===== src/rtl/fsm_run_pkg.sv =====
// Shared definitions for the run controller and its step counter.
package fsm_run_pkg;

    localparam int DEF_STATE_W = 3;
    localparam int DEF_LEN_W   = 8;

    typedef enum logic [1:0] {
        IDLE   = 2'd0,
        RUN    = 2'd1,
        PAUSED = 2'd2,
        DONE   = 2'd3
    } ctrl_e;

endpackage


===== src/rtl/fsm_run_ctrl_counter.sv =====
// Mod-2^STATE_W step counter; cout flags the step that wraps back to zero.
module step_counter
    import fsm_run_pkg::*;
#(
    parameter int STATE_W = DEF_STATE_W
) (
    input  logic               clk,
    input  logic               reset,
    input  logic               clr,
    input  logic               en,
    output logic [STATE_W-1:0] state,
    output logic               cout
);

    localparam logic [STATE_W-1:0] STEP_ONE = 1;

    logic [STATE_W-1:0] state_q;
    logic [STATE_W-1:0] state_d;

    // clr wins over en so a fresh job or an abort always lands on zero
    always_comb begin
        state_d = state_q;
        if (clr) begin
            state_d = '0;
        end else if (en) begin
            state_d = state_q + STEP_ONE;
        end
    end

    always_ff @(posedge clk) begin
        if (reset) begin
            state_q <= '0;
        end else begin
            state_q <= state_d;
        end
    end

    assign state = state_q;
    assign cout  = en & (state_q == '1);

endmodule


===== src/rtl/fsm_run_ctrl.sv =====
// Run controller: sequences len full counter wraps per job with pause and abort.
module fsm_run_ctrl
    import fsm_run_pkg::*;
#(
    parameter int STATE_W = DEF_STATE_W,
    parameter int LEN_W   = DEF_LEN_W
) (
    input  logic               clk,
    input  logic               reset,
    input  logic               start,
    input  logic [LEN_W-1:0]   len,
    input  logic               pause,
    input  logic               abort,
    output logic [STATE_W-1:0] state,
    output logic               cout,
    output logic [LEN_W-1:0]   wraps,
    output logic               busy,
    output logic               done
);

    localparam logic [LEN_W-1:0] WRAP_ONE = 1;

    ctrl_e            ctrl_q, ctrl_d;
    logic [LEN_W-1:0] len_q, len_d;
    logic [LEN_W-1:0] wraps_q, wraps_d;
    logic [LEN_W-1:0] wrapsInc;
    logic             cntClr;
    logic             cntEn;
    logic             atTop;

    step_counter #(
        .STATE_W (STATE_W)
    ) u_counter (
        .clk   (clk),
        .reset (reset),
        .clr   (cntClr),
        .en    (cntEn),
        .state (state),
        .cout  (cout)
    );

    assign atTop    = (state == '1);
    assign wrapsInc = wraps_q + WRAP_ONE;

    // Leaving PAUSED already counts as a step, so a pause costs exactly
    // as many cycles as pause was held high.
    always_comb begin
        ctrl_d  = ctrl_q;
        len_d   = len_q;
        wraps_d = wraps_q;
        cntClr  = 1'b0;
        cntEn   = 1'b0;
        case (ctrl_q)
            IDLE: begin
                if (start) begin
                    wraps_d = '0;
                    if (len != '0) begin
                        len_d  = len;
                        cntClr = 1'b1;
                        ctrl_d = RUN;
                    end else begin
                        ctrl_d = DONE;
                    end
                end
            end
            RUN, PAUSED: begin
                if (abort) begin
                    cntClr = 1'b1;
                    ctrl_d = IDLE;
                end else if (pause) begin
                    ctrl_d = PAUSED;
                end else begin
                    cntEn  = 1'b1;
                    ctrl_d = RUN;
                    if (atTop) begin
                        wraps_d = wrapsInc;
                        if (wrapsInc == len_q) begin
                            ctrl_d = DONE;
                        end
                    end
                end
            end
            DONE: begin
                ctrl_d = IDLE;
            end
            default: begin
                ctrl_d = IDLE;
            end
        endcase
    end

    always_ff @(posedge clk) begin
        if (reset) begin
            ctrl_q  <= IDLE;
            len_q   <= '0;
            wraps_q <= '0;
        end else begin
            ctrl_q  <= ctrl_d;
            len_q   <= len_d;
            wraps_q <= wraps_d;
        end
    end

    assign wraps = wraps_q;
    assign busy  = (ctrl_q == RUN) || (ctrl_q == PAUSED);
    assign done  = (ctrl_q == DONE);

endmodule


===== config.mk =====
export PLATFORM = asap7
export DESIGN_NAME = fsm_run_ctrl
export DESIGN_NICKNAME = d
export VERILOG_FILES = /design/src/rtl/fsm_run_pkg.sv /design/src/rtl/fsm_run_ctrl_counter.sv /design/src/rtl/fsm_run_ctrl.sv
export SDC_FILE = /design/constraint.sdc
export NUM_CORES = 1
export LEC_CHECK = 0
export ABC_AREA = 0
export ABC_CLOCK_PERIOD_IN_PS = 400
export BUFFER_PORTS_ARGS = -buffer_cell BUFx2_ASAP7_75t_R
export CAP_MARGIN = 30
export CORE_MARGIN = 3
export CORE_UTILIZATION = 25
export CORNER = TC
export DETAILED_ROUTE_END_ITERATION = 8
export GPL_TIMING_DRIVEN = 0
export SYNTH_ARGS = -nofsm -noshare
export SYNTH_HDL_FRONTEND = slang
export SYNTH_HIERARCHICAL = 1
export SYNTH_MINIMUM_KEEP_SIZE = 0
export SYNTH_SLANG_ARGS = --single-unit

===== constraint.sdc =====
# times in ps, capacitances in fF
create_clock -name clk -period 400 [get_ports clk]
set_input_delay 20 -clock clk [delete_from_list [all_inputs] [get_ports clk]]
set_output_delay 20 -clock clk [all_outputs]
set_load 1 [all_outputs]

===== asap7_excerpts/config.mk =====
# Excerpt of asap7/config.mk
# A value set with ?= is a default, which the design's own settings replace.
export DONT_USE_CELLS          = *x1p*_ASAP7* *xp*_ASAP7*
export DONT_USE_CELLS          += SDF* ICG*
export PLACE_DENSITY ?= 0.60
export MIN_ROUTING_LAYER       ?= M2
export MIN_CLK_ROUTING_LAYER   ?= M4
export MAX_ROUTING_LAYER       ?= M7

===== asap7_excerpts/tech.lef =====
# Excerpt of asap7/lef/asap7_tech_1x_201209.lef
LAYER M1
  TYPE ROUTING ;
  DIRECTION VERTICAL ;
  PITCH 0.036 ;
  WIDTH 0.018 ;
END M1
LAYER M2
  TYPE ROUTING ;
  DIRECTION HORIZONTAL ;
  WIDTH 0.018 ;
  PITCH 0.045 0.036 ;
END M2
LAYER M3
  TYPE ROUTING ;
  DIRECTION VERTICAL ;
  PITCH 0.036 ;
  WIDTH 0.018 ;
END M3
LAYER M4
  TYPE ROUTING ;
  DIRECTION HORIZONTAL ;
  PITCH 0.048 ;
  WIDTH 0.024 ;
END M4
LAYER M5
  TYPE ROUTING ;
  DIRECTION VERTICAL ;
  PITCH 0.048 ;
  WIDTH 0.024 ;
END M5
LAYER M6
  TYPE ROUTING ;
  DIRECTION HORIZONTAL ;
  PITCH 0.064 ;
  WIDTH 0.032 ;
END M6
LAYER M7
  TYPE ROUTING ;
  DIRECTION VERTICAL ;
  PITCH 0.064 ;
  WIDTH 0.032 ;
  TYPE ROUTING ;
  DIRECTION VERTICAL ;
END M7
# Excerpt of asap7/lef/asap7sc7p5t_28_R_1x_220121a.lef
SITE asap7sc7p5t
  CLASS CORE ;
  SIZE 0.054 BY 0.270 ;
END asap7sc7p5t

===== asap7_excerpts/setRC.tcl =====
# Excerpt of asap7/setRC.tcl
# kohm/um and fF/um, for estimates until the routed wires are extracted.
set_layer_rc -layer M2 -resistance 4.62311E-02 -capacitance 1.84542E-01
set_layer_rc -layer M3 -resistance 3.63251E-02 -capacitance 1.53955E-01
set_layer_rc -layer M4 -resistance 2.03083E-02 -capacitance 1.89434E-01
set_layer_rc -layer M5 -resistance 1.93005E-02 -capacitance 1.71593E-01
set_layer_rc -layer M6 -resistance 1.18619E-02 -capacitance 1.76146E-01
set_layer_rc -layer M7 -resistance 1.25311E-02 -capacitance 1.47030E-01
set_wire_rc -signal -resistance 3.23151E-02 -capacitance 1.73323E-01
set_wire_rc -clock -resistance 5.13971E-02 -capacitance 1.44549E-01

===== asap7_excerpts/cells.lib =====
/* Parts of the Liberty data used for synthesis and timing (excerpt, values as in the source).
   Cells: for some kinds of gate, the type with the most instances after synthesis of run 1. Some
   cells of the worst setup path after synthesis of run 1 are included. Some of that path's arcs
   have their delay table, with only the index points near the path's slews and loads. Where several
   tables fit an arc's edges, the slowest sets its delay; tables that set no delay on this path are
   left out. The other tables are samples, cut to their first index points. All files have the units
   and conditions of the first. Everything else is left out. */
/* asap7/lib/NLDM/asap7sc7p5t_INVBUF_RVT_TT_nldm_220122.lib.gz */
library (asap7sc7p5t_INVBUF_RVT_TT_nldm_211120) {
  delay_model : table_lookup;
  capacitive_load_unit (1,ff);
  leakage_power_unit : "1pW";
  time_unit : "1ps";
  voltage_unit : "1V";
  nom_temperature : 25;
  nom_voltage : 0.7;
  operating_conditions (PVT_0P7V_25C) {
    process : 1;
    temperature : 25;
    voltage : 0.7;
  }
  lu_table_template (delay_template_7x7_x1) {
    variable_1 : input_net_transition;
    variable_2 : total_output_net_capacitance;
  }
  cell (BUFx6f_ASAP7_75t_R) {
    area : 0.1458;
    pin (Y) {
      direction : output;
      function : "A";
      timing () {
        related_pin : "A";
        timing_sense : positive_unate;
        timing_type : combinational;
        cell_fall (delay_template_7x7_x1) {
          index_1 ("10, 20, 40");
          index_2 ("2.88, 5.76, 11.52");
          values ( \
            "17.6858, 19.9362, 23.7036", \
            "21.2604, 23.4789, 27.2467", \
            "27.2737, 29.6023, 33.501" \
          );
        }
      }
    }
    pin (A) {
      direction : input;
      capacitance : 1.20287;
    }
  }
  cell (INVx1_ASAP7_75t_R) {
    area : 0.04374;
    leakage_power () {
      value : 51.1588;
    }
    pin (Y) {
      direction : output;
      function : "!A";
    }
    pin (A) {
      direction : input;
      capacitance : 0.619928;
    }
  }
}
/* asap7/lib/NLDM/asap7sc7p5t_OA_RVT_TT_nldm_211120.lib.gz */
library (asap7sc7p5t_OA_RVT_TT_nldm_211120) {
  lu_table_template (delay_template_7x7_x1) {
    variable_1 : input_net_transition;
    variable_2 : total_output_net_capacitance;
  }
  cell (OA211x2_ASAP7_75t_R) {
    area : 0.11664;
    leakage_power () {
      value : 158.446;
    }
    pin (Y) {
      direction : output;
      function : "(A1 * B * C) + (A2 * B * C)";
      timing () {
        related_pin : "A2";
        timing_sense : positive_unate;
        timing_type : combinational;
        cell_rise (delay_template_7x7_x1) {
          index_1 ("10, 20");
          index_2 ("1.44, 2.88");
          values ( \
            "26.9436, 31.0814", \
            "29.9906, 34.1595" \
          );
        }
      }
    }
    pin (A1) {
      direction : input;
      capacitance : 0.488092;
    }
    pin (A2) {
      direction : input;
      capacitance : 0.516908;
    }
    pin (B) {
      direction : input;
      capacitance : 0.393812;
    }
    pin (C) {
      direction : input;
      capacitance : 0.404454;
    }
  }
}
/* asap7/lib/NLDM/asap7sc7p5t_SEQ_RVT_TT_nldm_220123.lib */
library (asap7sc7p5t_SEQ_RVT_TT_nldm_220123) {
  lu_table_template (delay_template_7x7) {
    variable_1 : input_net_transition;
    variable_2 : total_output_net_capacitance;
  }
  power_lut_template (passive_power_template_7x1) {
    variable_1 : input_transition_time;
  }
  cell (DFFHQNx1_ASAP7_75t_R) {
    area : 0.2916;
    leakage_power () {
      value : 229.737;
    }
    pin (QN) {
      direction : output;
      function : "IQN";
      timing () {
        related_pin : "CLK";
        timing_sense : non_unate;
        timing_type : rising_edge;
        cell_fall (delay_template_7x7) {
          index_1 ("5, 10");
          index_2 ("0.72, 1.44");
          values ( \
            "45.3965, 50.6291", \
            "47.1353, 52.3665" \
          );
        }
      }
    }
    pin (CLK) {
      direction : input;
      capacitance : 0.474736;
      internal_power () {
        when : "(!D * !QN)";
        fall_power (passive_power_template_7x1) {
          index_1 ("5, 10");
          values ( \
            "0.573837, 0.570405" \
          );
        }
      }
    }
    pin (D) {
      direction : input;
      capacitance : 0.558822;
    }
    ff (IQN,IQNN) {
      clocked_on : "CLK";
      next_state : "!D";
    }
  }
}
/* asap7/lib/NLDM/asap7sc7p5t_SIMPLE_RVT_TT_nldm_211120.lib.gz */
library (asap7sc7p5t_SIMPLE_RVT_TT_nldm_211120) {
  lu_table_template (delay_template_7x7_x1) {
    variable_1 : input_net_transition;
    variable_2 : total_output_net_capacitance;
  }
  power_lut_template (power_template_7x7_x1) {
    variable_1 : input_transition_time;
    variable_2 : total_output_net_capacitance;
  }
  cell (AND5x1_ASAP7_75t_R) {
    area : 0.11664;
    pin (Y) {
      direction : output;
      function : "(A * B * C * D * E)";
      timing () {
        related_pin : "E";
        timing_sense : positive_unate;
        timing_type : combinational;
        cell_rise (delay_template_7x7_x1) {
          index_1 ("10, 20, 40");
          index_2 ("5.76, 11.52");
          values ( \
            "61.6169, 85.1596", \
            "63.2084, 86.7433", \
            "65.7611, 89.3145" \
          );
        }
      }
    }
    pin (A) {
      direction : input;
      capacitance : 0.515454;
    }
    pin (B) {
      direction : input;
      capacitance : 0.467662;
    }
    pin (C) {
      direction : input;
      capacitance : 0.466734;
    }
    pin (D) {
      direction : input;
      capacitance : 0.468173;
    }
    pin (E) {
      direction : input;
      capacitance : 0.505024;
    }
  }
  cell (NAND2x1_ASAP7_75t_R) {
    area : 0.08748;
    leakage_power () {
      value : 91.2355;
    }
    pin (Y) {
      direction : output;
      function : "(!A) + (!B)";
    }
    pin (A) {
      direction : input;
      capacitance : 0.990183;
    }
    pin (B) {
      direction : input;
      capacitance : 0.990331;
    }
  }
  cell (OR3x1_ASAP7_75t_R) {
    area : 0.08748;
    pin (Y) {
      direction : output;
      function : "(A) + (B) + (C)";
      timing () {
        related_pin : "C";
        timing_sense : positive_unate;
        timing_type : combinational;
        cell_fall (delay_template_7x7_x1) {
          index_1 ("5, 10, 20");
          index_2 ("2.88, 5.76");
          values ( \
            "37.4773, 47.77", \
            "38.621, 48.8835", \
            "40.6799, 50.9759" \
          );
        }
      }
    }
    pin (A) {
      direction : input;
      capacitance : 0.591509;
    }
    pin (B) {
      direction : input;
      capacitance : 0.553062;
    }
    pin (C) {
      direction : input;
      capacitance : 0.553348;
    }
  }
  cell (XNOR2x1_ASAP7_75t_R) {
    area : 0.17496;
    pin (Y) {
      direction : output;
      function : "(A * B) + (!A * !B)";
      timing () {
        related_pin : "A";
        timing_sense : negative_unate;
        timing_type : combinational;
        when : "!B";
        cell_rise (delay_template_7x7_x1) {
          index_1 ("20, 40, 80");
          index_2 ("0.72, 1.44, 2.88");
          values ( \
            "14.6354, 17.8738, 23.5471", \
            "19.1882, 23.2889, 30.1788", \
            "25.3509, 30.7346, 39.7912" \
          );
        }
      }
    }
    pin (A) {
      direction : input;
      capacitance : 1.51956;
    }
    pin (B) {
      direction : input;
      capacitance : 1.51635;
    }
  }
  cell (XNOR2x2_ASAP7_75t_R) {
    area : 0.16038;
    leakage_power () {
      value : 236.537;
    }
    pin (Y) {
      direction : output;
      function : "(A * B) + (!A * !B)";
      internal_power () {
        related_pin : "B";
        when : "!A";
        rise_power (power_template_7x7_x1) {
          index_1 ("5, 10, 20");
          index_2 ("1.44, 2.88, 5.76");
          values ( \
            "0.489691, 0.497529, 0.505231", \
            "0.485732, 0.493245, 0.500665", \
            "0.479902, 0.487415, 0.495257" \
          );
        }
      }
    }
    pin (A) {
      direction : input;
      capacitance : 0.972655;
    }
    pin (B) {
      direction : input;
      capacitance : 0.940348;
    }
  }
}

# Use of the excerpt's cells after synthesis of run 1
# synth_cells_by_type
cell_type	count	area_um2
DFFHQNx1	21	6.124
INVx1	17	0.744
NAND2x1	14	1.225
XNOR2x2	9	1.443
OA211x2	9	1.050
OR3x1	9	0.787
BUFx6f	4	0.583
XNOR2x1	2	0.350
AND5x1	1	0.117
other types (23)	74	7.480
all cells	160	19.902

# Slew, load and delay along the worst setup path after synthesis of run 1
# Ideal clock, no wire load.
# synth_path_start
path_type	register to register
launch_clk_at_ps	0.0
# synth_arcs
cell_type	pins	edge_in_out	in_slew_ps	load_fF	cell_delay_ps	out_arrival_ps
DFFHQNx1	CLK -> QN	rise -> fall	0.0	1.20	47.2	47.2
BUFx6f	A -> Y	fall -> fall	22.9	7.48	25.5	72.7
OR4x1	C -> Y	fall -> fall	13.4	1.20	40.4	113.1
BUFx6f	A -> Y	fall -> fall	17.5	5.15	22.1	135.2
OR3x1	C -> Y	fall -> fall	10.7	3.06	39.4	174.7
XNOR2x1	A -> Y	fall -> rise	27.6	0.51	15.3	190.0
AND5x1	E -> Y	rise -> rise	17.3	0.57	41.6	231.5
AND4x1	D -> Y	rise -> rise	15.5	0.52	30.2	261.7
OA211x2	A2 -> Y	rise -> rise	12.9	0.56	25.3	287.0
# synth_path_end
t_arrival_ps	287.0
required_time_ps	379.9
slack_ps	92.9

==> implementation parameters, run 1 <==
Parameter                              Value

Clock network
  Number of buffers added by the clock tree synthesis step ... 3
  Number of sinks handled by clock tree synthesis ... 21
  TritonCTS clock tree ... built
  Level count of the clock H-tree ... 1
  CTS clk-pin slew, worst paths ... 38 ps
  Clock insertion delay at the later pin of the skew report ... 47 ps
  Worst-case clock buffer depth ... 2
  Post-CTS Setup Repair Bufs ... 0
  Root buffer cell ... BUFx2_ASAP7_75t_R

Drt
  Routed wirelength normalized by instance count ... 1.61 um
  Number of routed nets with antenna violations ... 0
  Pre-antenna DRT Iters ... 3
  Number of design-rule violations left by the first detailed-router iteration ... 60
  Detail-routed via count per cell ... 5.48
  DR vias ... 1435
  Final routed wirelength across all metal layers ... 423 um
  DRC violations left ... 0

Pwr
  Post-route total power ... 0.117 mW
  Fraction of power consumed by the clock network ... 25.1%
  Portion of total power attributed to sequential cells ... 56.7%
  Net Switching ... 0.0307 mW
  Internal power contribution ... 0.0866 mW
  Combinational fraction of design power ... 18.2%
  Peak supply drop ... 0.00120 V
  Power density over the cells ... 4780 nW/um2
  Leakage ... 23.1 nW
  Net Sw Frac ... 26.2%

STA
  Aggregate negative setup slack ... 0 ps
  Hold Slack ... 9.63 ps
  Final clock skew ... 4.59 ps
  Setup violations, final ... 0
  Final period demand of the worst path ... 337 ps
  Hold violation total from the final report ... 0
  Number of slew-limit violations in the final report ... 0
  FMAX ... 2970 MHz
  Worst Max-Slew Pin Slew ... 62.3 ps
  RSZ-0062 raised after global routing ... false
  Relative max-transition margin ... 80.5%
  Final period utilization ... 84.3%

Yosys
  Share of the synthesized area in the top cell type ... 30.8%
  Cells taking the most area after synthesis ... DFFHQNx1_ASAP7_75t_R, XNOR2x2_ASAP7_75t_R, NAND2x1_ASAP7_75t_R
  Synth unique cells ... 32
  Cell area after technology mapping ... 19.9 um2
  Post-synth net total ... 173
  Post-synthesis sequential area ratio ... 30.8%
  Syn avg cell area ... 0.124 um2
  Cell type with the highest aggregate area in the netlist ... DFFHQNx1_ASAP7_75t_R
  Most frequently used cell type in the post-synthesis netlist ... DFFHQNx1_ASAP7_75t_R
  Proportion of synthesized flip-flops having asynchronous set or reset ... 0%
  Synth cell count leaders ... DFFHQNx1_ASAP7_75t_R, INVx1_ASAP7_75t_R, NAND2x1_ASAP7_75t_R
  Post-Syn Instances ... 160
  Yosys warning total ... 33
  Seq cells post-synth ... 21
  Ys flop type ... DFFHQNx1_ASAP7_75t_R

Critical path
  Reg2Reg Depth ... 8
  Slowest cell on the critical path ... DFFHQNx1_ASAP7_75t_R
  Cell mode on critical path ... BUFx2_ASAP7_75t_R
  Delay of the slowest critical-path stage ... 77 ps
  Worst-path maximum fanout ... 6
  Type of element capturing the critical path ... primary output
  Worst Setup Start Kind ... flop
  Worst reg2reg path startpoint ... wraps[0]
  Endpoint of the most critical register-to-register path ... ctrl_q[1]
  Cell-by-cell listing of the critical path ... XOR2x2 > AND3x1 > BUFx2 > INVx2 > OR4x1 > INVx1 > BUFx2
  Kind of critical path ... flop to primary output
  Worst endpoint data arrival time ... 317 ps
  WP data required ... 380 ps
  Reg-to-reg slack, setup ... 76 ps

Floorplan
  Die outline width ... 14.9 um
  Initial standard-cell utilization of the core ... 26.0%
  Count of standard-cell rows ... 32
  Die Footprint ... 223 um2
  I/O pin count ... 27
  Area of the core ... 76.5 um2
  Die Y-Extent ... 14.9 um

Cells and area
  Fraction of final layout cells with drive strength greater than 1 ... 46.5%
  Fill cells ... 357
  Number of nets in the layout ... 212
  Post-layout instance area ... 24.5 um2
  Sequential cell area ... 6.12 um2
  Area Growth Syn to Fin ... 23.3%
  Number of antenna diodes ... 0
  Multi-input gate area ... 11.4 um2

Job
  Max-cap violation count ... 0

Placed design
  Area of placed instances ... 23.7 um2
  Weighted congestion at the end of routability-driven global placement ... 0.522
  Count of buffers inserted at the top-level ports ... 26
  Half-perimeter wire length after placement ... 345 um

Run status
  Run status ... finished, final reports clean

Min path
  Endpoint of the worst hold-timing path ... len_q[2]
  Hold path start ... len[2]
  Class of the tightest hold or removal check ... input pin to flop
  Number of cells on the worst hold path ... 3

Global route
  Grt total ovfl ... 0
  Via count of the first global-routing pass ... 1343
  Maximum number of pins on one net before global-route repair ... 12
  First-pass GRT wire length ... 672 um
  Tot GR Track Use ... 2.31%
==> registers in the layout (all words and copies together) (netlist names) <==
signal and count:
ctrl_q 2, len_q 8, wraps 8, u_counter/state 3
==> metrics by stage <==
step	worst slack [ps]	utilization, %	std cells
2_1_floorplan	92.9	-	160
3_3_place_gp	79.5	30.9	250
3_5_place_dp	80.8	30.9	250
4_1_cts	60.4	32.0	261
5_1_grt	48.5	32.1	262
6_report	63.0	32.1	262
==> cell type report <==
cell class,count,area share [%]
timing repair buffer,34,10.1
buffer,13,5.59
multi-input combinational,105,46.4
clock buffer,4,1.19
sequential,21,25.0
tap,64,7.61
inverter,21,4.16
==> worst max-delay path: cells and delay by family, from the launching register on <==
family	cells	cell delay, ps
buf+inv	4	70
simple gates	2	67
flops	1	77
xor+xnor	1	53
==> placed cells by master, fill, tap and decap left out, drive strengths merged <==
cell type	instances
AND2	4
AND3	8
AND4	3
AND5	1
AO21	7
AO31	1
AO32	3
AOI21	5
BUF	51
DFFHQN	21
INV	21
NAND2	14
NOR2	8
NOR3	1
OA21	7
OA211	9
OAI21	4
OR2	1
OR3	9
OR4	5
OR5	1
XNOR2	11
XOR2	3
==> per-layer routing <==
layer	GRT usage [%]	wire length (um)	vias to the layer above
M6	0	0	0
M5	0.972	23	0
M2	4.87	159	741
M3	4.08	188	70
M1	-	-	609
M4	1.43	51	15
M7	0	0	-
==> how the worst max path moves through the flow <==
stage	slack, ps	from	end
after global placement	79	wraps[0]	ctrl_q[1]
final	63	ctrl_q[0]	cout
after floorplan	93	wraps[0]	ctrl_q[1]
after global routing	49	ctrl_q[0]	cout
after CTS	60	ctrl_q[0]	cout
after detailed placement	81	wraps[0]	ctrl_q[1]
==> kinds of logic after synthesis <==
family	count (synthesis)	synth area share, %
buffers and inverters	34	12.0
AO/OA/AOI/OAI	36	20.1
flip-flops	21	30.8
XOR/XNOR	14	11.4
AND/OR/NAND/NOR	55	25.6
==> power by group through the flow <==
stage | clock network (mW) | registers (mW) | logic [mW]
floorplan | 0 | 0.0690 | 0.0158
global placement | 0 | 0.0694 | 0.0201
detailed placement | 0 | 0.0694 | 0.0201
CTS | 0.0303 | 0.0666 | 0.0213
global route | 0.0319 | 0.0667 | 0.0226
finish | 0.0294 | 0.0665 | 0.0213
==> repair_timing <==
item | in CTS | in global routing
gates resized for setup | 0 | 0
hold buffers | 7 | 1
endpoints found under the hold margin | 8 | 1
Note: power is estimated with default switching activity, not from simulation.
==> inputs of run 2 (changes only) <==
ABC_CLOCK_PERIOD_IN_PS = 334   (was 400)
clock period = 334 ps   (was 400 ps; I/O delays follow)
==> run 2 against run 1 <==
First-iteration DRC count grew 12%. Cell count up 1.1%. Combinational power rose by 27%. Via count rose by 1.7%. Core utilization is 0.36 points higher. Sequential share of layout area decreased by 0.28 points. Clock power up 20%. Global-route usage is essentially flat. Wire length increased by 1.4%.
==> implementation parameters, run 2 (same netlist as run 1, synthesis figures left out) <==
Parameter                              Value

Pwr
  Net Sw Frac ... 26.2%
  Portion of total power attributed to sequential cells ... 56.0%
  Net Switching ... 0.0372 mW
  Leakage ... 23.6 nW
  Internal power contribution ... 0.105 mW
  Combinational fraction of design power ... 19.1%
  Peak supply drop ... 0.00137 V
  Fraction of power consumed by the clock network ... 24.9%
  Power density over the cells ... 5710 nW/um2

Critical path
  Worst endpoint data arrival time ... 360 ps
  Type of element capturing the critical path ... flop
  Reg-to-reg slack, setup ... 10 ps
  Slowest cell on the critical path ... DFFHQNx1_ASAP7_75t_R
  Worst Setup Start Kind ... flop
  Crit path buf inv count ... 2
  Kind of critical path ... flop to flop
  Cell mode on critical path ... BUFx6f_ASAP7_75t_R
  Cell-by-cell listing of the critical path ... BUFx6f > OR4x1 > BUFx6f > OR3x1 > XNOR2x1 > AND5x1 > AND4x1 > OA211x2
  Category of cells accounting for the largest share of critical-path delay ... simple AND/OR/NAND/NOR gates
  Worst-path maximum fanout ... 9
  WP data required ... 370 ps
  Delay of the slowest critical-path stage ... 59 ps

Drt
  Top Metal Used ... M5
  Pre-antenna DRT Iters ... 3
  Wire length on M2 ... 160 um
  Number of routed nets with antenna violations ... 0
  M4 Routed Length ... 54 um
  DR vias ... 1460
  Detail Route M3 WL ... 191 um
  DRC violations left ... 0
  Detail-routed via count per cell ... 5.51
  Routed wirelength normalized by instance count ... 1.62 um
  Number of design-rule violations left by the first detailed-router iteration ... 67
  Final routed wirelength across all metal layers ... 429 um

STA
  Worst Max-Slew Pin Slew ... 62.0 ps
  Final clock skew ... 4.51 ps
  Number of slew-limit violations in the final report ... 0
  Final period utilization ... 96.9%
  Hold violation total from the final report ... 0
  Setup violations, final ... 0
  Aggregate negative setup slack ... 0 ps
  Final period demand of the worst path ... 324 ps
  RSZ-0062 raised after global routing ... false
  FMAX ... 3090 MHz
  Relative max-transition margin ... 80.6%

Cells and area
  Area Growth Syn to Fin ... 24.7%
  Most common library cell in the layout ignoring fill and taps ... BUFx2_ASAP7_75t_R
  Util after Layout ... 32.4%
  Highest-count cells in the layout ignoring fill and taps ... BUFx2_ASAP7_75t_R, DFFHQNx1_ASAP7_75t_R, INVx1_ASAP7_75t_R
  Fraction of final layout cells with drive strength greater than 1 ... 47.3%
  Fin cells ... 265
  Number of nets in the layout ... 215
  Number of antenna diodes ... 0

Global route
  Via count of the first global-routing pass ... 1352
  First-pass GRT wire length ... 676 um
  Maximum number of pins on one net before global-route repair ... 12
  Grt total ovfl ... 0
  Tot GR Track Use ... 2.33%

Clock network
  Number of buffers added by the clock tree synthesis step ... 3
  TritonCTS clock tree ... built
  Root buffer cell ... BUFx2_ASAP7_75t_R
  Level count of the clock H-tree ... 1
  Worst-case clock buffer depth ... 2
  Number of sinks handled by clock tree synthesis ... 21
  Clock insertion delay at the later pin of the skew report ... 47 ps
  CTS clk-pin slew, worst paths ... 38 ps

Floorplan
  Die Y-Extent ... 14.9 um
  Initial standard-cell utilization of the core ... 26.0%
  Die Footprint ... 223 um2
  Count of standard-cell rows ... 32
  I/O pin count ... 27
  Die outline width ... 14.9 um
  Area of the core ... 76.5 um2

Placed design
  Count of buffers inserted at the top-level ports ... 26
  Number of placed instances with taps included ... 250
  Weighted congestion at the end of routability-driven global placement ... 0.522
  Half-perimeter wire length after placement ... 345 um

Job
  Max-cap violation count ... 0

Min path
  Class of the tightest hold or removal check ... input pin to flop

Run status
  Run status ... finished, final reports clean
## run 2: cell types whose count changed in the layout (fill, tap and decap cells not counted), sizes merged
cell	before	now
BUF	51	54
## run 2: tightest hold or removal path, stage by stage
cell and delay [ps]:
BUFx2_ASAP7_75t_R 16, AO32x1_ASAP7_75t_R 21, AND2x2_ASAP7_75t_R 18
## run 2: layout make-up
class,instances,area [um2]
Buffer,13,1.39
Clock buffer,4,0.292
Fill cell,360,51.7
Inverter,21,1.02
Multi-Input combinational cell,105,11.4
Sequential cell,21,6.12
Tap cell,64,1.87
Timing Repair Buffer,37,2.74
## run 2: power groups by stage
stage | Combinational (mW) | Clock [mW] | Sequential, mW
global placement | 0.0241 | 0 | 0.0831
finish | 0.0271 | 0.0353 | 0.0794
floorplan | 0.0189 | 0 | 0.0826
CTS | 0.0264 | 0.0363 | 0.0795
global route | 0.0285 | 0.0383 | 0.0796
detailed placement | 0.0241 | 0 | 0.0831
## run 2: path summary, 6_finish.rpt
path,cells after the start,end,start
setup / recovery,8,ctrl_q[1],wraps[0]
hold reg to reg,2,wraps[7],wraps[7]
setup reg to reg,8,ctrl_q[1],wraps[0]
hold / removal,3,len_q[2],len[2]
## run 2: per-stage QoR
stage | hold WS [ps] | setup slack (ps) | power (mW) | cell area (um2)
CTS | 4.48 | 0.462 | 0.142 | 24.6
global route | 2.43 | 2.53 | 0.146 | 24.8
detailed placement | 53.9 | 14.8 | 0.107 | 23.7
finish | 5.38 | 10.5 | 0.142 | 24.8
global placement | 53.9 | 13.5 | 0.107 | 23.7
floorplan | 32.7 | 26.9 | 0.102 | 19.9
## run 2: routing by layer
layer | vias up | track usage, %
M1 | 615 | -
M3 | 78 | 4.15
M4 | 15 | 1.43
M5 | 0 | 0.972
M7 | - | 0
M2 | 752 | 4.87
M6 | 0 | 0
## run 2: repair_timing
item / in CTS / in global routing
gates resized for setup: 0 / 1
pin swaps: 0 / 1
setup endpoints to repair: 1 / 1
endpoints found under the hold margin: 9 / 0
hold buffers: 8 / 0
setup buffers: 1 / 2
